==> src/rtl/imem_boot_arbiter_if.sv <==
// Bundle of loader stream, CPU fetch port and Imem port around the boot arbiter.
interface imem_boot_arbiter_if #(
  parameter int unsigned ADDR_W = 8,
  parameter int unsigned DATA_W = 32
);
  // loader stream
  logic              ld_start;
  logic              ld_valid;
  logic [DATA_W-1:0] ld_data;
  logic              ld_last;
  logic              ld_ready;
  // fetch stage
  logic [31:0]       cpu_pc;
  logic [DATA_W-1:0] cpu_instr;
  logic              cpu_stall;
  logic              cpu_run;
  // Imem single port
  logic [ADDR_W-1:0] mem_addr;
  logic              mem_we;
  logic [DATA_W-1:0] mem_wdata;
  logic [DATA_W-1:0] mem_rdata;
  // status
  logic [ADDR_W:0]   load_count;
  logic              error;

  // arbiter side
  modport slave (
    input  ld_start, ld_valid, ld_data, ld_last, cpu_pc, mem_rdata,
    output ld_ready, cpu_instr, cpu_stall, cpu_run, mem_addr, mem_we, mem_wdata,
           load_count, error
  );

  // loader / fetch / memory environment side
  modport master (
    output ld_start, ld_valid, ld_data, ld_last, cpu_pc, mem_rdata,
    input  ld_ready, cpu_instr, cpu_stall, cpu_run, mem_addr, mem_we, mem_wdata,
           load_count, error
  );
endinterface

==> src/rtl/imem_boot_arbiter.sv <==
// Shares the single Imem port: loads a program from word 0, then serves CPU fetches.
module imem_boot_arbiter #(
  parameter int unsigned ADDR_W = 8,
  parameter int unsigned DATA_W = 32
) (
  input  logic              clk,
  input  logic              reset,
  imem_boot_arbiter_if.slave bus
);
  localparam int unsigned CNT_W = ADDR_W + 1;

  localparam logic [1:0] ST_IDLE = 2'd0;
  localparam logic [1:0] ST_LOAD = 2'd1;
  localparam logic [1:0] ST_RUN  = 2'd2;
  localparam logic [1:0] ST_ERR  = 2'd3;

  localparam logic [ADDR_W-1:0] WPTR_LAST = '1;

  logic [1:0]        state_q, state_d;
  logic [ADDR_W-1:0] wptr_q, wptr_d;
  logic [CNT_W-1:0]  load_count_q, load_count_d;
  logic              error_q, error_d;

  logic              xfer_c;
  logic [ADDR_W-1:0] pc_idx_c;
  logic              pc_ok_c;

  // A word is taken only in LOAD and never in the cycle a restart is requested
  assign xfer_c   = (state_q == ST_LOAD) && !bus.ld_start && bus.ld_valid;
  assign pc_idx_c = bus.cpu_pc[ADDR_W+1:2];
  // Fetch is served only for aligned, in-range addresses inside the loaded program
  assign pc_ok_c  = (bus.cpu_pc[1:0] == 2'b00) &&
                    (bus.cpu_pc[31:ADDR_W+2] == '0) &&
                    ({1'b0, pc_idx_c} < load_count_q);

  // State, write pointer, word count and sticky error
  always_ff @(posedge clk or posedge reset) begin
    if (reset) begin
      state_q      <= ST_IDLE;
      wptr_q       <= '0;
      load_count_q <= '0;
      error_q      <= 1'b0;
    end else begin
      state_q      <= state_d;
      wptr_q       <= wptr_d;
      load_count_q <= load_count_d;
      error_q      <= error_d;
    end
  end

  // Next state: restart wins over everything, else advance on each accepted word
  always_comb begin
    state_d      = state_q;
    wptr_d       = wptr_q;
    load_count_d = load_count_q;
    error_d      = error_q;
    if (bus.ld_start) begin
      state_d      = ST_LOAD;
      wptr_d       = '0;
      load_count_d = '0;
      error_d      = 1'b0;
    end else if (xfer_c) begin
      wptr_d       = wptr_q + ADDR_W'(1);
      load_count_d = load_count_q + CNT_W'(1);
      if (bus.ld_last) begin
        state_d = ST_RUN;
      end else if (wptr_q == WPTR_LAST) begin
        state_d = ST_ERR;
        error_d = 1'b1;
      end
    end
  end

  // Port steering: loader owns the memory in LOAD, fetch owns it in RUN
  always_comb begin
    bus.ld_ready   = (state_q == ST_LOAD) && !bus.ld_start;
    bus.cpu_run    = (state_q == ST_RUN);
    bus.cpu_stall  = (state_q != ST_RUN);
    bus.mem_we     = xfer_c;
    bus.mem_wdata  = bus.ld_data;
    bus.mem_addr   = '0;
    bus.cpu_instr  = '0;
    bus.load_count = load_count_q;
    bus.error      = error_q;
    case (state_q)
      ST_LOAD: bus.mem_addr = wptr_q;
      ST_RUN: begin
        bus.mem_addr = pc_idx_c;
        if (pc_ok_c) bus.cpu_instr = bus.mem_rdata;
      end
      default: bus.mem_addr = '0;
    endcase
  end
endmodule

==> src/flat_wrapper.sv <==
// flat-port wrapper written by rule: the top's interface ports become plain ports
module imem_boot_arbiter_flat 
#(
  parameter int unsigned ADDR_W = 8,
  parameter int unsigned DATA_W = 32
)
  (clk, reset, bus_ld_start, bus_ld_valid, bus_ld_data, bus_ld_last, bus_cpu_pc, bus_mem_rdata, bus_ld_ready, bus_cpu_instr, bus_cpu_stall, bus_cpu_run, bus_mem_addr, bus_mem_we, bus_mem_wdata, bus_load_count, bus_error);
  imem_boot_arbiter_if #(.ADDR_W(ADDR_W), .DATA_W(DATA_W)) bus_i ();
  input  logic clk;
  input  logic reset;
  input wire logic [$bits(bus_i.ld_start)-1:0] bus_ld_start;
  input wire logic [$bits(bus_i.ld_valid)-1:0] bus_ld_valid;
  input wire logic [$bits(bus_i.ld_data)-1:0] bus_ld_data;
  input wire logic [$bits(bus_i.ld_last)-1:0] bus_ld_last;
  input wire logic [$bits(bus_i.cpu_pc)-1:0] bus_cpu_pc;
  input wire logic [$bits(bus_i.mem_rdata)-1:0] bus_mem_rdata;
  output wire logic [$bits(bus_i.ld_ready)-1:0] bus_ld_ready;
  output wire logic [$bits(bus_i.cpu_instr)-1:0] bus_cpu_instr;
  output wire logic [$bits(bus_i.cpu_stall)-1:0] bus_cpu_stall;
  output wire logic [$bits(bus_i.cpu_run)-1:0] bus_cpu_run;
  output wire logic [$bits(bus_i.mem_addr)-1:0] bus_mem_addr;
  output wire logic [$bits(bus_i.mem_we)-1:0] bus_mem_we;
  output wire logic [$bits(bus_i.mem_wdata)-1:0] bus_mem_wdata;
  output wire logic [$bits(bus_i.load_count)-1:0] bus_load_count;
  output wire logic [$bits(bus_i.error)-1:0] bus_error;
  assign bus_i.ld_start = bus_ld_start;
  assign bus_i.ld_valid = bus_ld_valid;
  assign bus_i.ld_data = bus_ld_data;
  assign bus_i.ld_last = bus_ld_last;
  assign bus_i.cpu_pc = bus_cpu_pc;
  assign bus_i.mem_rdata = bus_mem_rdata;
  assign bus_ld_ready = bus_i.ld_ready;
  assign bus_cpu_instr = bus_i.cpu_instr;
  assign bus_cpu_stall = bus_i.cpu_stall;
  assign bus_cpu_run = bus_i.cpu_run;
  assign bus_mem_addr = bus_i.mem_addr;
  assign bus_mem_we = bus_i.mem_we;
  assign bus_mem_wdata = bus_i.mem_wdata;
  assign bus_load_count = bus_i.load_count;
  assign bus_error = bus_i.error;
  imem_boot_arbiter #(.ADDR_W(ADDR_W), .DATA_W(DATA_W)) u_core (.clk(clk), .reset(reset), .bus(bus_i));
endmodule
==> config.mk <==
export PLATFORM = ihp-sg13g2
export DESIGN_NAME = imem_boot_arbiter_flat
export DESIGN_NICKNAME = d
export VERILOG_FILES = /design/src/rtl/imem_boot_arbiter_if.sv /design/src/rtl/imem_boot_arbiter.sv /design/src/flat_wrapper.sv
export SDC_FILE = /design/constraint.sdc
export NUM_CORES = 1
export LEC_CHECK = 0
export BUFFER_PORTS_ARGS = -buffer_cell sg13g2_buf_1
export CAP_MARGIN = 20
export CORE_MARGIN = 30
export CORE_UTILIZATION = 43
export DETAILED_ROUTE_END_ITERATION = 16
export PLACE_DENSITY = 0.91
export SLEW_MARGIN = 20
export SYNTH_ARGS = -nofsm -noshare
export SYNTH_HDL_FRONTEND = slang
export SYNTH_SLANG_ARGS = --single-unit
==> constraint.sdc <==
create_clock -name clk -period 3.25 [get_ports clk]
set_input_delay 0.65 -clock clk [delete_from_list [all_inputs] [get_ports clk]]
set_output_delay 0.65 -clock clk [all_outputs]
set_load 0.03 [all_outputs]
==> summary.md, run 1 <==
| Metric | Value |
|---|---|
| FMAX | `385 MHz` |
| Crit path max fanout | `8` |
| GPL Wtd Cong | `0.607` |
| Area of the die | `20900 um^2` |
| Max rail drop VDD | `4.73 mV` |
| WS Path Type | `primary input to output port` |
| CTS Buffer Depth | `2` |
| Cell taking the most area after synthesis | `dfrbpq_1` |
| Avg WL per Cell | `31.9 um` |
| CTS Hold Bufs | `0` |
| Max-fanout violation count | `0` |
| Core Footprint | `6990 um^2` |
| H-tree Lvls | `2` |
| Number of global-route vias before repair | `1842` |
| Hold Fails Final Rpt | `0` |
| Power density over the cells | `139 nW/um^2` |
| Setup crit start kind | `primary input` |
| WP data required | `2.60 ns` |
| CTS root buf | `buf_4` |
| Top cell type's share of synthesized area | `0.318` |
| Post-synthesis xor/xnor area fraction | `0.0707` |
| P_leak | `215 nW` |
| Initial DRC count | `119` |
| Ports | `187` |
| Max-cap violation count | `0` |
| Final cycle utilization of the critical path | `0.800` |
| Via/cell ratio | `5.51` |
| CTS tree | `built` |
| Register bit total from synthesis | `20` |
| DRT Wirelength | `10.2 mm` |
| Total GRT Usage | `0.0636` |
| Post-CTS Setup Bufs | `0` |
| Remaining Overflow, GRT | `0` |
| Final min period | `2.60 ns` |
| Mux share of post-synthesis cell area | `0` |
| Total design power | `0.522 mW` |
| Setup TNS Final | `0 ns` |
| Clk sinks | `20` |
| Placed cell areas | `3680 um^2` |
| Final nets | `424` |
| Die height | `145 um` |
| Layout area overhead | `21.7%` |
| Clock Latency Late Sink | `0.19 ns` |
| Unrepaired setup endpoints after global routing | `no` |
| Post-route antenna net violation count | `0` |
| Cts bufs inserted | `5` |
| Std-Cell Rows | `22` |
| Main combinational cell family by area after synthesis | `simple AND/OR/NAND/NOR gates` |
| Compound-gate portion of the synthesized area | `0.0700` |
| Cell Area, Synth | `3080 um^2` |
| Clock-pin slew on the worst setup and hold paths | `0.04 ns` |
| Share of cells above drive strength 1 | `0.0374` |
| Initial core utilization | `0.441` |
| Die width | `145 um` |
| Top cells by area, synth | `dfrbpq_1, and4_1, buf_1` |
| Post-route cell area | `3750 um^2` |
| Resized Gates After CTS | `0` |
| Cells after synthesis | `222` |
| Outcome | `finished, final reports clean` |
| Ant diodes | `0` |
| YS warnings | `1` |
| Worst Hold Class | `register to register` |
| Simple-gate portion of the synthesized area | `0.376` |
| First-pass GRT wire length | `14.5 mm` |
| Avg Inst Size Synth | `13.9 um^2` |
| Largest net degree at the start of global routing | `9` |
| HPWL Detailed | `9.18 mm` |
| Drt drc | `0` |
| CP Capture Type | `output port` |
| Primary FF master, synth | `dfrbpq_1` |
| Tap Cells | `0` |
| Vias | `1769` |
| Slew Limit Fails | `0` |
| Post-synthesis sequential area ratio | `0.318` |
| Top cells by count, synth | `buf_1, and4_1, dfrbpq_1, nor2_1, inv_1` |
| Synth unique cells | `28` |
| Antenna violations before repair | `0` |
| Pre-Repair DR Iteration Count | `4` |
| Final Skew | `0.00180 ns` |
| I/O Buffers | `122` |
| Endpoints failing setup | `0` |
| Worst-margin pin slew | `0.457 ns` |
| Arr. time, crit path | `1.95 ns` |
| Most common cell in the netlist | `buf_1` |
| Mapped Nets | `323` |
| Slew HR | `0.818` |
worst paths after layout:
check | from | endpoint | slack, ns | cells past startpoint
worst max-delay path | bus_cpu_pc[9] | bus_cpu_instr[29] | 0.65 | 9
worst min-delay path | u_core.bus.error$_DFFE_PP0P_ | u_core.bus.error$_DFFE_PP0P_ | 0.30 | 2
min in group asynchronous | reset | u_core.wptr_q[1]$_DFFE_PP0P_ | 0.76 | 2
worst min register to register | u_core.bus.error$_DFFE_PP0P_ | u_core.bus.error$_DFFE_PP0P_ | 0.30 | 2
max in group asynchronous | reset | u_core.bus.load_count[8]$_DFFE_PP0P_ | 2.19 | 3
worst max register to register | u_core.state_q[1]$_DFFE_PP0P_ | u_core.bus.error$_DFFE_PP0P_ | 1.85 | 5
stage by stage:
stage	std cells	setup WS, ns	utilization	hold WS [ns]
6_report	321	0.650	0.537	0.302
3_3_place_gp	316	0.737	0.526	0.277
3_5_place_dp	316	0.649	0.526	0.289
2_1_floorplan	222	1.16	-	0.299
4_1_cts	321	0.647	0.537	0.301
5_1_grt	321	0.544	0.537	0.333
cells by family after synthesis:
family,after synthesis
simple gates,104
compound gates,21
flops,20
xor+xnor,15
buf+inv,62
power breakdown:
part / internal (mW) / switching [mW] / total, mW
combinational: 0.0266 / 0.0406 / 0.0672
sequential: 0.339 / 0.00500 / 0.344
clock: 0.0565 / 0.0535 / 0.110
total: 0.422 / 0.0991 / 0.522
registers in the layout (all words and copies together), names as in the netlist:
name / cells
u_core.wptr_q: 8
u_core.bus.error: 1
u_core.state_q: 2
u_core.bus.load_count: 9
metal layers:
| layer | track usage | routed length [um] | vias to the layer above |
|---|---|---|---|
| Metal1 | - | - | 962 |
| Metal2 | 0.145 | 5050 | 776 |
| Metal3 | 0.111 | 5050 | 31 |
| Metal4 | 0.00190 | 140 | 0 |
| Metal5 | 0 | 0 | - |
placed cells by master (no fill, tap or decap):
cell and n:
nand3b_1 2, buf_1 142, a221oi_1 1, nor3_1 3, o21ai_1 7, a21oi_2 1
and2_1 1, and4_1 33, xor2_1 8, inv_1 14, nand2b_1 4, nor4_1 4
nand2_1 13, nand4_1 4, nand3_1 3, a21oi_1 4, nor3_2 2, nor2_1 18
dfrbpq_1 20, nor2b_1 10, or2_1 2, xnor2_1 7, and3_1 1, nor4_2 4
a22oi_1 8, buf_4 5
cell type report:
class | count | area [um^2]
Clock buffer | 5 | 72.6
Fill cell | 406 | 3240
Inverter | 14 | 76.2
Multi-Input combinational cell | 140 | 1590
Sequential cell | 20 | 980
Timing Repair Buffer | 142 | 1030
critical path: stages:
cell,delay (ns)
buf_1,0.08
nor2b_1,0.09
nor3_2,0.14
nor2b_1,0.13
nand4_1,0.26
buf_1,0.19
buf_1,0.15
and4_1,0.11
buf_1,0.15
Power figures use the tool's default switching activity.
==> run 2, diff against run 1 <==
--- a/config.mk
+++ b/config.mk
@@ -5,12 +5,14 @@
 export SDC_FILE = /design/constraint.sdc
 export NUM_CORES = 1
 export LEC_CHECK = 0
+export ABC_AREA = 1
 export BUFFER_PORTS_ARGS = -buffer_cell sg13g2_buf_1
 export CAP_MARGIN = 20
+export CORE_ASPECT_RATIO = 0.5
 export CORE_MARGIN = 30
-export CORE_UTILIZATION = 43
+export CORE_UTILIZATION = 39
 export DETAILED_ROUTE_END_ITERATION = 16
-export PLACE_DENSITY = 0.91
+export PLACE_DENSITY = 0.84
 export SLEW_MARGIN = 20
 export SYNTH_ARGS = -nofsm -noshare
 export SYNTH_HDL_FRONTEND = slang
==> constraint.sdc (replaced) <==
create_clock -name clk -period 2.7 [get_ports clk]
set_input_delay 0.54 -clock clk [delete_from_list [all_inputs] [get_ports clk]]
set_output_delay 0.54 -clock clk [all_outputs]
set_load 0.03 [all_outputs]
==> run 2 against run 1 <==
Compared with the run above: first-iteration DRC count is 5.0% lower; worst setup slack worse by 0.093 ns; combinational power is 26% higher; clock power is 19% higher; synthesized cell count is 20% higher; register-to-register slack worse by 0.69 ns; global-route usage is 0.92 points lower; cell area is 1.4% higher; sequential cell count stayed put; largest cell class unchanged.
==> summary.md, run 2 <==
| Metric | Value |
|---|---|
| Worst Hold Class | `register to register` |
| Std-Cell Rows | `16 (-27%)` |
| CP Cell Sequence | `buf_1, inv_1, nor2_1, nor2_1, nand2_1, nand2_1, nand2_1, nand2_1, nand2_1, nand2_1, nand2_1, nand2_1, nand2_2, buf_1, nor2b_1, buf_1` |
| Cell taking the most area after synthesis | `dfrbpq_1` |
| Synth unique cells | `19 (-32%)` |
| CP max stage delay | `0.17 ns (-0.09 ns)` |
| Most frequent cells in the layout | `buf_1, nor2b_1, inv_1` |
| WP buf/inv | `4 (unchanged)` |
| Max Used Layer | `Metal4` |
| Initial core utilization | `0.404 (-0.0368)` |
| Die width | `185 um (+28%)` |
| CTS Buffer Depth | `2 (unchanged)` |
| Top cells by area, synth | `dfrbpq_1, nor2b_1, buf_1` |
| Final nets | `471 (+11%)` |
| Cell Area, Synth | `3040 um^2 (-1.4%)` |
| Ant diodes | `0 (unchanged)` |
| Setup TNS Final | `0 ns (unchanged)` |
| DRT Wirelength | `9.50 mm (-7.3%)` |
| Most common cell after layout, fill and taps aside | `buf_1` |
| Area of the multi-input gates | `1600 um^2 (+0.46%)` |
| HPWL Detailed | `8.54 mm (-6.9%)` |
| Post-synthesis sequential area ratio | `0.322 (+0.00435)` |
| Metal2 wire length | `5.92 mm (+17%)` |
| Avg Inst Size Synth | `11.4 um^2 (-18%)` |
| Initial DRC count | `113 (-5.0%)` |
| Setup crit start kind | `primary input` |
| Share of cells above drive strength 1 | `0.0435 (+0.00610)` |
| GPL Wtd Cong | `0.592 (-2.5%)` |
| Remaining Overflow, GRT | `0 (unchanged)` |
| Tap Cells | `0 (unchanged)` |
| Simple-gate portion of the synthesized area | `0.428 (+0.0523)` |
| Reg-to-reg slack, setup | `1.16 ns (-0.69 ns)` |
| DR WL Metal3 | `3.21 mm (-36%)` |
| Mapped Nets | `368 (+14%)` |
| WP depth | `16 (+7)` |
| Slew Limit Fails | `0 (unchanged)` |
| First-pass GRT wire length | `13.8 mm (-4.3%)` |
| Top cells by count, synth | `nor2b_1, buf_1, inv_1, dfrbpq_1, nand2_1` |
| Power density over the cells | `165 nW/um^2 (+19%)` |
| Outcome | `finished, final reports clean` |
| Compound-gate portion of the synthesized area | `0.0979 (+0.0279)` |
| Vias | `1890 (+6.8%)` |
| Unrepaired setup endpoints after global routing | `no` |
| Cells after synthesis | `267 (+20%)` |
| CTS Hold Bufs | `0 (unchanged)` |
| I/O Buffers | `122 (unchanged)` |
| Metal4 Routed Length | `369 um (+160%)` |
| R2R depth | `11 (+6)` |
| Area of the die | `22600 um^2 (+8.2%)` |
| Post-CTS Setup Bufs | `0 (unchanged)` |
| Layout area overhead | `25.1%` |
| Clock-pin slew on the worst setup and hold paths | `0.04 ns (about the same)` |
| CTS tree | `built` |
| Slowest CP cell | `buf_1` |
| Ports | `187 (unchanged)` |
| Max rail drop VDD | `1.94 mV (-59%)` |
| Slew HR | `0.907 (+0.0889)` |
| Post-synthesis xor/xnor area fraction | `0 (-0.0707)` |
| Pre-Repair DR Iteration Count | `4 (unchanged)` |
| Final Skew | `0.00468 ns (+0.00287 ns)` |
| Post-route antenna net violation count | `0 (unchanged)` |
| Arr. time, crit path | `1.60 ns (-0.35 ns)` |
| Hold_sp | `u_core.wptr_q[6]$_DFFE_PP0P_` |
| Cts bufs inserted | `5 (unchanged)` |
| Resized Gates After CTS | `0 (unchanged)` |
| Finished Core Util | `0.506 (-0.0313)` |
| Endpoints failing setup | `0 (unchanged)` |
| Antenna violations before repair | `0 (unchanged)` |
| Largest net degree at the start of global routing | `9 (unchanged)` |
| Worst Hold End | `u_core.wptr_q[6]$_DFFE_PP0P_` |
| Primary FF master, synth | `dfrbpq_1` |
| Main combinational cell family by area after synthesis | `simple AND/OR/NAND/NOR gates` |
| Register area | `980 um^2 (unchanged)` |
| CP startpoint | `bus_cpu_pc[4]` |
| Max-fanout violation count | `0 (unchanged)` |
| Crit path max fanout | `8 (unchanged)` |
| P_leak | `244 nW (+14%)` |
| Register bit total from synthesis | `20 (unchanged)` |
| Clk sinks | `20 (unchanged)` |
| Fillcell total | `471 (+16%)` |
| R2r startpoint | `u_core.state_q[0]$_DFFE_PP0P_` |
| CTS root buf | `buf_4` |
| Total GRT Usage | `0.0544 (-0.00917)` |
| Max FFs per register | `9 (unchanged)` |
| Final min period | `2.14 ns` |
| Hold Fails Final Rpt | `0 (unchanged)` |
| Hold Path Depth | `1 (-1)` |
| Drt drc | `0 (unchanged)` |
| Avg WL per Cell | `25.8 um (-19%)` |
| WS Path Type | `primary input to output port` |
| Number of global-route vias before repair | `1871 (+1.6%)` |
| R2R Path End | `u_core.wptr_q[4]$_DFFE_PP0P_` |
| YS warnings | `1 (unchanged)` |
| Core Footprint | `7520 um^2 (+7.6%)` |
| FMAX | `466 MHz` |
| Mux share of post-synthesis cell area | `0 (unchanged)` |
| Cell mode on critical path | `nand2_1` |
| CP Capture Type | `output port` |
| Largest delay share family, worst path | `simple AND/OR/NAND/NOR gates` |
| Worst-margin pin slew | `0.234 ns (-0.223 ns)` |
| Via/cell ratio | `5.14 (-6.8%)` |
| Max-cap violation count | `0 (unchanged)` |
| Final cycle utilization of the critical path | `0.794` |
| Clock Latency Late Sink | `0.19 ns (about the same)` |
| Most common cell in the netlist | `nor2b_1` |
| WP data required | `2.16 ns (-0.44 ns)` |
| Top cell type's share of synthesized area | `0.322 (+0.00435)` |
| H-tree Lvls | `2 (unchanged)` |
| Die height | `122 um (-15%)` |
==> run 2: worst reg2reg max path, stage by stage, from the launching register on <==
cell	delay [ns]
dfrbpq_1	0.23
nand2_2	0.15
nor2_2	0.09
nand2_2	0.12
inv_4	0.04
buf_1	0.16
buf_1	0.16
nand3_1	0.14
nor2_2	0.11
nand2_2	0.08
o21ai_1	0.09
a21oi_1	0.04
==> run 2: power by group <==
| group | internal (mW) | switching [mW] | total (mW) |
|---|---|---|---|
| sequential | 0.406 | 0.00553 | 0.411 |
| combinational | 0.0404 | 0.0440 | 0.0845 |
| clock | 0.0680 | 0.0629 | 0.131 |
| total | 0.514 | 0.112 | 0.627 |
==> run 2: cells by family (layout without fill, tap and decap cells) <==
kind of cell | count (synthesis) | in the layout
AO/OA/AOI/OAI | 32 | 32
buffers and inverters | 68 | 169
flip-flops | 20 | 20
AND/OR/NAND/NOR | 147 | 147
==> run 2: how the worst max path moves through the flow <==
stage,endpoint
3_5_place_dp,bus_cpu_instr[20]
5_1_grt,bus_cpu_instr[9]
2_1_floorplan,bus_cpu_instr[10]
4_1_cts,bus_cpu_instr[20]
6_report,bus_cpu_instr[20]
3_3_place_gp,bus_cpu_instr[14]
==> run 2: cell type report <==
| type | instances | area share |
|---|---|---|
| multi-input cells | 179 | 0.421 |
| repair buffers | 136 | 0.260 |
| flip-flops and latches | 20 | 0.258 |
| inverters | 28 | 0.0430 |
| clock buffers | 5 | 0.0191 |
==> run 2: metrics by stage <==
stage / worst slack (ns) / std cells / total power, mW / area [um^2] / hold WS (ns)
4_1_cts: 0.535 / 368 / 0.629 / 3800 / 0.293
3_3_place_gp: 0.581 / 363 / 0.500 / 3730 / 0.274
3_5_place_dp: 0.539 / 363 / 0.501 / 3730 / 0.283
2_1_floorplan: 0.776 / 267 / 0.495 / 3040 / 0.262
6_report: 0.556 / 368 / 0.627 / 3800 / 0.289
5_1_grt: 0.352 / 368 / 0.648 / 3800 / 0.300
==> run 2: per-layer routing <==
| metal | vias up | global-route usage |
|---|---|---|
| Metal5 | - | 0 |
| Metal3 | 73 | 0.0645 |
| Metal4 | 0 | 0.00609 |
| Metal2 | 781 | 0.157 |
| Metal1 | 1036 | - |
==> run 3, diff against run 2 <==
==> constraint.sdc (replaced) <==
create_clock -name clk -period 2.06 [get_ports clk]
set_input_delay 0.412 -clock clk [delete_from_list [all_inputs] [get_ports clk]]
set_output_delay 0.412 -clock clk [all_outputs]
set_load 0.03 [all_outputs]
==> run 3 against run 2 <==
Compared with the run above: utilization grew 0.24 points; critical endpoint is now bus_cpu_instr[28]; register-to-register slack lost 0.48 ns; highest routed layer unchanged; power grew 31%; global-route usage grew 0.068 points.
==> summary.md, run 3 (synthesized netlist as in run 2, its figures left out) <==
| Metric | Value |
|---|---|
| R2r startpoint | `u_core.state_q[0]$_DFFE_PP0P_` |
| CP Capture Type | `output port` |
| Initial DRC count | `75 (-34%)` |
| Std-Cell Rows | `16 (unchanged)` |
| Layout area overhead | `25.7%` |
| Clk sinks | `20 (unchanged)` |
| Die height | `122 um (unchanged)` |
| Drt drc | `0 (unchanged)` |
| Hold Fails Final Rpt | `0 (unchanged)` |
| P_leak | `241 nW (-1.3%)` |
| CP Cell Sequence | `buf_1, inv_1, nor2_1, nor2_1, nand2_1, nand2_1, nand2_1, nand2_1, nand2_1, nand2_1, nand2_1, nand2_1, nand2_2, buf_1, nor2b_1, buf_1` |
| Remaining Overflow, GRT | `0 (unchanged)` |
| Area of the die | `22600 um^2 (unchanged)` |
| Finished Core Util | `0.508 (+0.00241)` |
| Crit path max fanout | `8 (unchanged)` |
| Initial core utilization | `0.404 (unchanged)` |
| Outcome | `finished, final reports clean` |
| WP buf/inv | `4 (unchanged)` |
| Final min period | `1.90 ns` |
| Number of global-route vias before repair | `1890 (+1.0%)` |
| Share of cells above drive strength 1 | `0.0486 (+0.00517)` |
| DRT Wirelength | `9.65 mm (+1.6%)` |
| H-tree Lvls | `2 (unchanged)` |
| Placed cell areas | `3740 um^2 (+0.39%)` |
| Slew HR | `0.915 (+0.00792)` |
| Power density over the cells | `214 nW/um^2 (+30%)` |
| WP data required | `1.65 ns (-0.51 ns)` |
| FMAX | `527 MHz` |
| NetSw | `0.145 mW (+29%)` |
| Clock power frac | `0.207 (-0.002)` |
| Area of the multi-input gates | `1600 um^2 (unchanged)` |
| HPWL Detailed | `8.66 mm (+1.4%)` |
| CP max stage delay | `0.17 ns (about the same)` |
| Via/cell ratio | `5.13 (-0.12%)` |
| Largest net degree at the start of global routing | `9 (unchanged)` |
| Final Skew | `0.00346 ns (-0.00122 ns)` |
| Cts bufs inserted | `5 (unchanged)` |
| Flop pwr share | `0.658 (+0.002)` |
| Unrepaired setup endpoints after global routing | `no` |
| Most frequent cells in the layout | `buf_1, nor2b_1, inv_1` |
| CP startpoint | `bus_cpu_pc[4]` |
| Die width | `185 um (unchanged)` |
| Final nets | `473 (+0.42%)` |
| GPL Wtd Cong | `0.591 (-0.20%)` |
| Max-fanout violation count | `0 (unchanged)` |
| Setup TNS Final | `0 ns (unchanged)` |
| Pre-Repair DR Iteration Count | `4 (unchanged)` |
| Switching Fraction | `0.177 (-0.00220)` |
| Core Footprint | `7520 um^2 (unchanged)` |
| Ports | `187 (unchanged)` |
| Clock Latency Late Sink | `0.18 ns (about the same)` |
| CTS root buf | `buf_4` |
| Arr. time, crit path | `1.49 ns (-0.11 ns)` |
| Total GRT Usage | `0.0551 (+0.000681)` |
| Worst-margin pin slew | `0.214 ns (-0.0199 ns)` |
| WS Path Type | `primary input to output port` |
| Hold_sp | `u_core.wptr_q[6]$_DFFE_PP0P_` |
| CTS tree | `built` |
| Largest delay share family, worst path | `simple AND/OR/NAND/NOR gates` |
| Vias | `1898 (+0.42%)` |
| I/O Buffers | `122 (unchanged)` |
| Post-route antenna net violation count | `0 (unchanged)` |
| Total design power | `0.819 mW (+31%)` |
| Most common cell after layout, fill and taps aside | `buf_1` |
| Tap Cells | `0 (unchanged)` |
| CTS Buffer Depth | `2 (unchanged)` |
| Setup crit start kind | `primary input` |
| Worst Hold Class | `register to register` |
| Post-route cell area | `3820 um^2 (+0.48%)` |
| Comb power frac | `0.135 (about the same)` |
| Max-cap violation count | `0 (unchanged)` |
| Slew Limit Fails | `0 (unchanged)` |
| Final cycle utilization of the critical path | `0.922` |
| Register area | `980 um^2 (unchanged)` |
| P_int | `0.674 mW (+31%)` |
| Fillcell total | `486 (+3.2%)` |
| Antenna violations before repair | `0 (unchanged)` |
| Endpoints failing setup | `0 (unchanged)` |
| Slowest CP cell | `buf_1` |
| Avg WL per Cell | `26.1 um (+1.1%)` |
| Cell mode on critical path | `nand2_1` |
| CTS Hold Bufs | `0 (unchanged)` |
| Max rail drop VDD | `2.08 mV (+7.6%)` |
| Ant diodes | `0 (unchanged)` |
| Max FFs per register | `9 (unchanged)` |
| Fin worst setup slack | `0.161 ns (-0.396 ns)` |
| Clock-pin slew on the worst setup and hold paths | `0.04 ns (about the same)` |
| DP Worst Slack | `0.154 ns (-0.384 ns)` |
| First-pass GRT wire length | `13.9 mm (+0.73%)` |
-- run 3: power groups by stage --
stage	Clock [mW]	Sequential, mW	Combinational, mW
finish	0.170	0.539	0.110
global route	0.185	0.540	0.122
CTS	0.174	0.539	0.111
detailed placement	0	0.545	0.111
global placement	0	0.545	0.109
floorplan	0	0.546	0.103
-- run 3: repair_timing --
| action | 4_1_cts | 5_1_grt |
|---|---|---|
| resized for setup | 0 | 2 |
| setup buffers | 0 | 0 |
| endpoints found under the setup margin | 0 | 2 |
-- run 3: worst paths after layout --
path	slack, ns	depth (start not counted)	end
worst max-delay path	0.16	16	bus_cpu_instr[28]
worst min-delay path	0.29	1	u_core.wptr_q[6]$_DFFE_PP0P_
worst max register to register	0.68	10	u_core.wptr_q[4]$_DFFE_PP0P_
worst min register to register	0.29	1	u_core.wptr_q[6]$_DFFE_PP0P_
max in group asynchronous	1.20	3	u_core.state_q[1]$_DFFE_PP0P_
min in group asynchronous	0.57	2	u_core.bus.load_count[7]$_DFFE_PP0P_
-- run 3: cell type report --
| class | instances | area share |
|---|---|---|
| repair buffers | 138 | 0.263 |
| multi-input cells | 179 | 0.419 |
| flip-flops and latches | 20 | 0.257 |
| clock buffers | 5 | 0.0190 |
| inverters | 28 | 0.0428 |
-- run 3: worst register-to-register path: cells and delay by family, from the launching register on --
kind | cells | stage delay [ns]
buffers and inverters | 2 | 0.21
and+or+nand+nor | 6 | 0.69
DFF | 1 | 0.23
AOI/OAI and AO/OA | 2 | 0.13
-- run 3: through the flow --
step                cells  hold slack (ns)
global route          370            0.311
detailed placement    365            0.288
CTS                   370            0.299
floorplan             267            0.262
global placement      365            0.277
finish                370            0.289
-- run 3: routing by layer --
metal   share of wire  GRT usage  wire (um)
Metal2           0.63      0.162       6070
Metal3           0.34     0.0651       3280
Metal4          0.031    0.00323        303
Metal5              0          0          0
